$ cat config.mk
export PLATFORM = ihp-sg13g2
export DESIGN_NAME = mul_div_seq
export DESIGN_NICKNAME = d
export VERILOG_FILES = /design/src/rtl/mul_div_seq.sv
export SDC_FILE = /design/constraint.sdc
export NUM_CORES = 1
export LEC_CHECK = 0
export CAP_MARGIN = 20
export CORE_AREA = 20 20 231 234
export DETAILED_ROUTE_END_ITERATION = 16
export DIE_AREA = 0 0 251 254
export DONT_BUFFER_PORTS = 1
export PLACE_DENSITY_LB_ADDON = 0.2
export SLEW_MARGIN = 20
export SYNTH_ARGS = -nofsm -noshare
export SYNTH_HDL_FRONTEND = slang
export SYNTH_SLANG_ARGS = --single-unit
$ cat constraint.sdc
create_clock -name clk -period 3.15 [get_ports clk]
set_clock_uncertainty 0.1 [all_clocks]
set_input_delay 0.63 -clock clk [delete_from_list [all_inputs] [get_ports clk]]
set_output_delay 0.63 -clock clk [all_outputs]
set_load 0.01 [all_outputs]
$ cat src/rtl/mul_div_seq.sv
// mul_div_seq: iterative radix-2 multiply / divide sequencer.
// Unsigned mul lo/hi and divu/remu, one step per cycle.
module mul_div_seq #(
  parameter int WIDTH = 32
) (
  input  logic             clk,
  input  logic             rst,
  input  logic             start,
  input  logic [1:0]       op,
  input  logic [WIDTH-1:0] a,
  input  logic [WIDTH-1:0] b,
  input  logic             flush,
  output logic             busy,
  output logic             done,
  output logic [WIDTH-1:0] result
);

  localparam int CW = $clog2(WIDTH);

  typedef enum logic [1:0] {
    IDLE,
    RUN,
    DONE
  } state_t;

  state_t           state;
  logic [CW-1:0]    cnt;
  logic             fin;
  logic [1:0]       op_r;
  logic [WIDTH-1:0] opnd;
  logic [WIDTH-1:0] acc;
  logic [WIDTH-1:0] lo;

  logic [WIDTH:0]   mul_sum;
  logic [WIDTH:0]   div_sh;
  logic [WIDTH:0]   div_diff;
  logic [WIDTH-1:0] nxt_acc;
  logic [WIDTH-1:0] nxt_lo;

  // One shift-add or restoring-subtract step on {acc, lo}
  always_comb begin
    mul_sum  = {1'b0, acc} + (lo[0] ? {1'b0, opnd} : '0);
    div_sh   = {acc, lo[WIDTH-1]};
    div_diff = div_sh - {1'b0, opnd};
    if (op_r[1]) begin
      if (div_diff[WIDTH]) begin
        nxt_acc = div_sh[WIDTH-1:0];
        nxt_lo  = {lo[WIDTH-2:0], 1'b0};
      end else begin
        nxt_acc = div_diff[WIDTH-1:0];
        nxt_lo  = {lo[WIDTH-2:0], 1'b1};
      end
    end else begin
      nxt_acc = mul_sum[WIDTH:1];
      nxt_lo  = {mul_sum[0], lo[WIDTH-1:1]};
    end
  end

  // Sequencer FSM with registered busy/done/result
  always_ff @(posedge clk) begin
    if (rst) begin
      state  <= IDLE;
      cnt    <= '0;
      fin    <= 1'b0;
      op_r   <= '0;
      opnd   <= '0;
      acc    <= '0;
      lo     <= '0;
      busy   <= 1'b0;
      done   <= 1'b0;
      result <= '0;
    end else if (flush) begin
      state <= IDLE;
      busy  <= 1'b0;
      done  <= 1'b0;
    end else begin
      unique case (state)
        IDLE, DONE: begin
          done <= 1'b0;
          busy <= 1'b0;
          if (start) begin
            op_r  <= op;
            opnd  <= op[1] ? b : a;
            lo    <= op[1] ? a : b;
            acc   <= '0;
            cnt   <= '0;
            fin   <= 1'b0;
            state <= RUN;
          end else begin
            state <= IDLE;
          end
        end
        RUN: begin
          if (fin) begin
            result <= op_r[0] ? acc : lo;
            done   <= 1'b1;
            busy   <= 1'b0;
            state  <= DONE;
          end else begin
            busy <= 1'b1;
            acc  <= nxt_acc;
            lo   <= nxt_lo;
            cnt  <= cnt + 1'b1;
            fin  <= (cnt == CW'(WIDTH - 1));
          end
        end
        default: begin
          state <= IDLE;
          busy  <= 1'b0;
          done  <= 1'b0;
        end
      endcase
    end
  end

endmodule

==> impl_metrics.toml, run 1 <==
[setup_path]
critPathLaunchType = "register"
crit_path_end_kind = "register"
arrival_ps = 3180
crit_top_cell = "a221oi_1"
critPathKind = "register to register"
worstPathCellList = "nor2b_1 > and4_1 > a221oi_1 > or4_1 > a21oi_2 > a221oi_1 > o21ai_1 > buf_1 > a21oi_1 > or4_1 > nand3_1 > o21ai_1 > a22oi_1 > buf_2 > nor4_2 > nor4_2 > a221oi_1 > a21o_1 > a221oi_1"
crit_family = "compound AO/OA/AOI/OAI gates"
crit_fanout = 8
required_ps = 3280
crit_slowest_cell = "or4_1"
max_stage_delay_ps = 300
cp_num_buf_inv = 2

[route]
wl_metal4_um = 1380
drc = 0
drtAntennaViolNets = 0
wl_um = 49000
vias = 11359
wl_metal3_um = 24000
routed_wire_length_per_instance_um = 25.9
dr.first_iter.drc_count = 672
viasPerCell = 6.00
metal2Wirelength_um = 23600
firstDrtPassIters = 5

[cts]
ctsHoldBuffers = 0
cts_buffers = 49
max-clock-path-buffers = 3
clk_latency_ps = 370
clk_pin_slew_ps = 30
cts_tree = "done"
htreeDepth = 5
cts-root-buf = "buf_8"
numClockSinks = 140

[place]
io_buffers = 0
place_congestion = 0.527
pre_cts_slack_ps = -70.7
dp_hpwl_um = 38100

[logic_synthesis]
synthCells = 1679
synthesis.area_mm2 = 0.0219
avgSynthCellArea_um2 = 13.1
synthDistinctLibCells = 35
synth_warnings = 1
ys.flop_type = "dfrbpq_1"
ys_ff_latch = 140
seq_area_frac_synth_pct = 31.3

[die]
initial_core_util_pct = 50.1
fp.dieW_um = 251
dieArea_mm2 = 0.0638
core-area_mm2 = 0.0438
rows = 55
tap_cells = 0
dieHeight_um = 254
ios = 104

[timing]
hold-worst-slack_ps = 221
grt_setup_unrepaired = "true"
tightest_slew_ps = 489
finalHoldViolations = 0
slew_viol_final = 0
period_share_pct = 96.9
setup_ws_ps = 96.3
finalSetupViolations = 0
max_freq_ghz = 0.327
drv_fanout = 1
fin_crit_ps = 3050
slew-limit-headroom_pct = 80.5

[layout]
layout_common_cells = "202 x nor2_1, 187 x buf_1, 152 x nand2_1, 148 x a21oi_1, 140 x tiehi"
final_common_cell = "nor2_1"
drive_gt1_share_pct = 5.54
diodes = 0
nets = 1954
n_fill_cell = 2539
area_growth_pct = 11.7

[outcome]
violations = "fanout limit"
status = "complete, but fails checks"

[power_and_ir_drop]
leakage_nw = 1310
power.density_mw_per_mm2 = 217
p_total_mw = 5.31
ir_drop_uv = 8300

[global_routing]
grt_start_max_net_pins = 75
grt_pass1_vias = 11234
antenna_found_initial = 0
globalRoute.totalOverflow = 0
grt_pass1_wl_um = 74500
grt_use_total_pct = 9.95

[job]
drv_cap = 0

[worst_hold_path]
min-delay-path-class = "input pin to register"
==> registers in the layout, summed over array words and instances, names as in the netlist <==
register / flops
done: 1
cnt: 5
fin: 1
result: 32
busy: 1
op_r: 2
acc: 32
lo: 32
opnd: 32
state: 2
==> power by group <==
group	total [mW]	switching [mW]	internal [mW]
Sequential	2.52	0.0411	2.47
Clock	2.23	0.709	1.52
Combinational	0.568	0.319	0.249
==> cells in the mapped netlist, drive strengths merged, types with 20 or more instances <==
cell type | count | area share, %
nor2b | 62 | 2.6
a22oi | 75 | 3.7
mux2 | 95 | 7.9
a221oi | 24 | 1.6
xnor2 | 85 | 5.6
a21oi | 152 | 6.4
o21ai | 139 | 5.7
xor2 | 36 | 2.4
inv | 78 | 1.9
buf | 199 | 8.0
a21o | 34 | 2.0
nor3 | 49 | 2.1
or2 | 20 | 0.83
nor2 | 203 | 6.7
nand3 | 28 | 1.2
dfrbpq | 140 | 31
and2 | 29 | 1.2
nand2b | 32 | 1.3
nand2 | 152 | 5.0
==> worst paths after layout <==
check	startpoint	end	slack (ps)	depth (start not counted)
worst max-delay path	acc[9]	acc[31]	100	19
worst min-delay path	rst	result[21]	220	1
worst max register to register	acc[9]	acc[31]	100	19
worst min register to register	cnt[4]	fin	230	2
==> metrics by stage <==
step                      utilization, %  setup TNS [ps]  std cells  instance area [um2]
after floorplan                        -               0       1818                23000
after global placement              51.4               0       1794                22500
after detailed placement            51.4            -185       1794                22500
after CTS                           55.2               0       1868                24200
after global routing                55.9            -958       1894                24500
final                               55.9               0       1894                24500
==> layout make-up <==
class | instances | area [um2] | share of cell area (%)
Sequential cell | 140 | 6880 | 28.1
Timing Repair Buffer | 214 | 1670 | 6.83
Multi-Input combinational cell | 1261 | 12900 | 52.8
Tie cell | 140 | 1020 | 4.15
Clock buffer | 49 | 1500 | 6.14
Inverter | 78 | 435 | 1.78
Clock inverter | 12 | 65.3 | 0.267
==> kinds of logic after synthesis <==
| logic type | count (synthesis) | synth area share [%] |
|---|---|---|
| AND/OR/NAND/NOR | 621 | 23.5 |
| AO/OA/AOI/OAI | 424 | 19.4 |
| buffers and inverters | 277 | 9.96 |
| flip-flops | 140 | 31.3 |
| XOR/XNOR | 121 | 8.00 |
| multiplexers | 95 | 7.86 |
| other | 1 | 0.0331 |
==> repair_timing <==
| item | CTS | global route |
|---|---|---|
| gates resized for setup | 1 | 37 |
| endpoints found under the setup margin | 8 | 32 |
| setup buffers | 13 | 26 |
| pin swaps | 5 | 31 |
==> layer usage <==
metal / global-route usage [%] / share of wire [%]
Metal2: 22.3 / 48
Metal3: 17.9 / 49
Metal4: 0 / 2.8
Metal5: 0 / 0
Note: power is estimated with default switching activity, not from simulation.
==> run 2: changes to the inputs <==
==> constraint.sdc (replaced) <==
create_clock -name clk -period 3.15 [get_ports clk]
set_clock_uncertainty 0.1 [all_clocks]
set_input_delay 0.315 -clock clk [delete_from_list [all_inputs] [get_ports clk]]
set_output_delay 0.315 -clock clk [all_outputs]
set_load 0.01 [all_outputs]
==> impl_metrics.toml, run 2 (synthesis results as in run 1) <==
[outcome]
status = "complete, but fails checks"
violations = "fanout limit"

[power_and_ir_drop]
clkPwrFrac_pct = 41.7
leakage_nw = 1300
switchingPower_mw = 1.07
power.density_mw_per_mm2 = 215
switching_share_pct = 20.1
p_seq_share_pct = 47.4
p_int_mw = 4.24
ir_drop_uv = 4900
p_comb_share_pct = 10.9

[layout]
fin_util_pct = 56.3
diodes = 0
stdcell_area_mm2 = 0.0247
nets = 1965
drive_gt1_share_pct = 5.67
n_fill_cell = 2525
layout_common_cells = "202 x nor2_1, 195 x buf_1, 152 x nand2_1, 148 x a21oi_1, 140 x tiehi"
area_growth_pct = 12.5
final_common_cell = "nor2_1"

[route]
viasPerCell = 6.09
wl_um = 50000
routed_wire_length_per_instance_um = 26.3
drc = 0
vias = 11596
dr.first_iter.drc_count = 740
drtAntennaViolNets = 0
firstDrtPassIters = 5

[setup_path]
crit_fanout = 6
critPathLaunchType = "register"
required_ps = 3290
arrival_ps = 3180
critPathKind = "register to register"
crit_path_end_kind = "register"

[timing]
slew_viol_final = 0
slew-limit-headroom_pct = 79.2
tightest_slew_ps = 522
finalHoldViolations = 0
finalSetupViolations = 0
period_share_pct = 96.7
fin_crit_ps = 3050
hold-worst-slack_ps = 1.12
max_freq_ghz = 0.328
fin_setup_tns_ps = 0
grt_setup_unrepaired = "true"
drv_fanout = 1

[cts]
clk_latency_ps = 370
htreeDepth = 5
max-clock-path-buffers = 3
numClockSinks = 140
cts_buffers = 49
cts_tree = "done"
clk_pin_slew_ps = 30
cts-root-buf = "buf_8"

[place]
dp_hpwl_um = 38600
dpl_cell_area_mm2 = 0.0225
place_congestion = 0.530
io_buffers = 0

[die]
ios = 104
tap_cells = 0
dieArea_mm2 = 0.0638
core-area_mm2 = 0.0438
fp.dieW_um = 251
initial_core_util_pct = 50.1
rows = 55
dieHeight_um = 254

[global_routing]
antenna_found_initial = 0
grt_start_max_net_pins = 68
grt_use_total_pct = 10.1
grt_pass1_wl_um = 75800
globalRoute.totalOverflow = 0
grt_pass1_vias = 11389

[job]
drv_cap = 0

[worst_hold_path]
min-delay-path-class = "input pin to register"
## run 2: final timing paths
check	start	endpoint	slack, ps	cells past startpoint
max	acc[1]	acc[31]	100	20
min	op[1]	op_r[1]	1	2
max reg2reg	acc[1]	acc[31]	100	20
min reg2reg	lo[2]	lo[2]	230	2
## run 2: power by group through the flow
| stage | Combinational (mW) | Clock, mW | Sequential, mW |
|---|---|---|---|
| after floorplan | 0.461 | 0 | 2.50 |
| after global placement | 0.528 | 0 | 2.53 |
| after detailed placement | 0.533 | 0 | 2.53 |
| after CTS | 0.548 | 2.23 | 2.51 |
| after global routing | 0.635 | 2.32 | 2.52 |
| final | 0.577 | 2.22 | 2.52 |
## run 2: repair_timing
action                                  in CTS  in global routing
cloned                                       0                  0
endpoints found under the setup margin       3                 33
setup buffers                                2                 30
hold buffers                                 5                  2
gates resized for setup                      0                 43
hold endpoints to repair                    69                  1
pin swaps                                    2                 41
## run 2: layout make-up
| type | count | area [um2] | area share, % |
|---|---|---|---|
| clock buffers | 49 | 1500 | 6.09 |
| clock inverters | 12 | 65.3 | 0.265 |
| inverters | 78 | 434 | 1.76 |
| multi-input cells | 1261 | 13000 | 52.6 |
| flip-flops and latches | 140 | 6880 | 27.9 |
| tie cells | 140 | 1020 | 4.12 |
| repair buffers | 225 | 1800 | 7.31 |
## run 2: stage by stage
| step | instances | setup WS, ps | power, mW |
|---|---|---|---|
| 3_5_place_dp | 1794 | -25.0 | 3.07 |
| 6_report | 1905 | 105 | 5.31 |
| 2_1_floorplan | 1818 | 340 | 2.97 |
| 5_1_grt | 1905 | -129 | 5.48 |
| 4_1_cts | 1862 | 5.39 | 5.29 |
| 3_3_place_gp | 1794 | 107 | 3.06 |
## run 2: critical path: stages (launching register included)
cell and delay, ps:
dfrbpq_2 210, a22oi_1 120, o21ai_1 110, a22oi_1 110, or4_1 180, a21oi_2 90
a221oi_1 230, o21ai_1 160, a221oi_1 170, buf_2 120, buf_2 80, a21o_2 100
nand3_1 160, a21oi_2 140, a22oi_1 130, buf_1 110, nor3_2 180, nor2b_1 90
a221oi_1 170, a21o_1 100, a221oi_1 50
## run 2: routing by layer
layer / routed length (um) / track usage, % / up-vias
Metal1: - / - / 6042
Metal2: 24200 / 22.7 / 5306
Metal3: 24400 / 18.1 / 248
Metal4: 1350 / 0.0337 / 0
Metal5: 0 / 0 / -
==> run 3: changes to the inputs <==
Settings changed: CORE_AREA 20 20 231 234 to 20 20 256 212, DIE_AREA 0 0 251 254 to 0 0 276 232.
==> impl_metrics.toml, run 3 (synthesis results as in run 1) <==
[setup_path]
critPathLaunchType = "register"
arrival_ps = 3150
required_ps = 3280
crit_path_end_kind = "register"
crit_fanout = 8
critPathKind = "register to register"

[route]
drc = 0
metal2Wirelength_um = 23800
firstDrtPassIters = 5
wl_metal4_um = 2260
viasPerCell = 6.15
drtAntennaViolNets = 0
dr.first_iter.drc_count = 711
vias = 11619
routed_wire_length_per_instance_um = 26.8
wl_metal3_um = 24600
wl_um = 50700

[layout]
multi_input_area_mm2 = 0.0129
fin_util_pct = 54.9
area_growth_pct = 11.4
stdcell_area_mm2 = 0.0245
n_fill_cell = 2600
seqCellArea_mm2 = 0.00687
drive_gt1_share_pct = 4.29
diodes = 0
layout_common_cells = "203 x nor2_1, 191 x buf_1, 151 x nand2_1, 146 x a21oi_1, 140 x tiehi"
final_common_cell = "nor2_1"
nets = 1949
instances_no_fill = 1889

[outcome]
status = "complete, but fails checks"
violations = "hold timing, fanout limit"

[global_routing]
globalRoute.totalOverflow = 0
grt_pass1_vias = 11516
grt_use_total_pct = 10.1
grt_start_max_net_pins = 68
antenna_found_initial = 0
grt_pass1_wl_um = 77000

[power_and_ir_drop]
clkPwrFrac_pct = 41.9
p_int_mw = 4.24
power.density_mw_per_mm2 = 218
ir_drop_uv = 8620
switching_share_pct = 20.4
leakage_nw = 1360
p_total_mw = 5.32
p_comb_share_pct = 10.8
switchingPower_mw = 1.08
p_seq_share_pct = 47.3

[timing]
period_share_pct = 95.8
finalSetupViolations = 0
finalHoldViolations = 1
drv_fanout = 1
fin_crit_ps = 3020
fin_setup_tns_ps = 0
tightest_slew_ps = 494
hold-worst-slack_ps = -0.329
grt_setup_unrepaired = "true"
slew_viol_final = 0
max_freq_ghz = 0.331
slew-limit-headroom_pct = 80.3
setup_ws_ps = 131

[cts]
numClockSinks = 140
cts_tree = "done"
htreeDepth = 5
clk_latency_ps = 370
cts-root-buf = "buf_8"
cts_buffers = 49
clk_pin_slew_ps = 30
max-clock-path-buffers = 3

[die]
tap_cells = 0
rows = 50
dieHeight_um = 232
dieArea_mm2 = 0.0640
fp.dieW_um = 276
core-area_mm2 = 0.0445
initial_core_util_pct = 49.3
ios = 104

[place]
dp_hpwl_um = 39000
place_inst = 1789
place_congestion = 0.512
pre_cts_slack_ps = -46.8
dpl_cell_area_mm2 = 0.0225
io_buffers = 0

[worst_hold_path]
min-delay-path-class = "input pin to register"

[job]
drv_cap = 0
run 3: cell types whose count changed in the layout (fill, tap and decap cells not counted), moves of 4 or more:
cell,before,now
buf_1,195,191
buf_2,16,7
dfrbpq_1,126,134
dfrbpq_2,14,6
nor4_1,7,12
nor4_2,6,1
run 3: timing repair:
action	4_1_cts	5_1_grt
hold endpoints to repair	70	1
setup buffers	2	20
setup endpoints to repair	4	32
pin swaps	3	30
resized for setup	0	17
hold buffers	5	1
run 3: power by group through the flow:
| stage | Combinational (mW) | Clock [mW] | Sequential (mW) |
|---|---|---|---|
| final | 0.576 | 2.23 | 2.52 |
| after global routing | 0.636 | 2.34 | 2.52 |
| after CTS | 0.554 | 2.25 | 2.52 |
| after detailed placement | 0.539 | 0 | 2.54 |
| after global placement | 0.534 | 0 | 2.53 |
| after floorplan | 0.461 | 0 | 2.50 |
run 3: layer usage:
layer | vias up | global-route usage (%) | part of all wire [%]
Metal1 | 6004 | - | -
Metal2 | 5264 | 22.7 | 47
Metal3 | 349 | 18.0 | 48
Metal4 | 2 | 0.214 | 4.5
Metal5 | - | 0 | 0.020
run 3: layout make-up:
cell class                 count  area share [%]
multi-input combinational   1261            52.8
sequential                   140            28.1
timing repair buffer         209            6.77
clock buffer                  49            6.15
tie                          140            4.15
inverter                      78            1.75
clock inverter                12           0.267
run 3: worst max-delay path: stages, from the launching register on:
cell	delay, ps
dfrbpq_1	250
inv_1	100
o21ai_1	120
a22oi_1	140
or4_1	290
a21oi_2	90
a221oi_1	110
o21ai_1	220
a221oi_1	130
buf_2	130
a21o_2	140
nand3_1	80
o21ai_1	100
buf_1	100
a21oi_2	110
nor4_1	90
nor4_2	220
a221oi_1	120
a21o_1	140
a221oi_1	110
run 3: worst paths after layout:
kind	cells past startpoint	slack (ps)	end	startpoint
max reg2reg	19	130	acc[31]	opnd[4]
min	2	-0.3	op_r[1]	op[1]
min reg2reg	2	230	fin	cnt[4]
max	19	130	acc[31]	opnd[4]
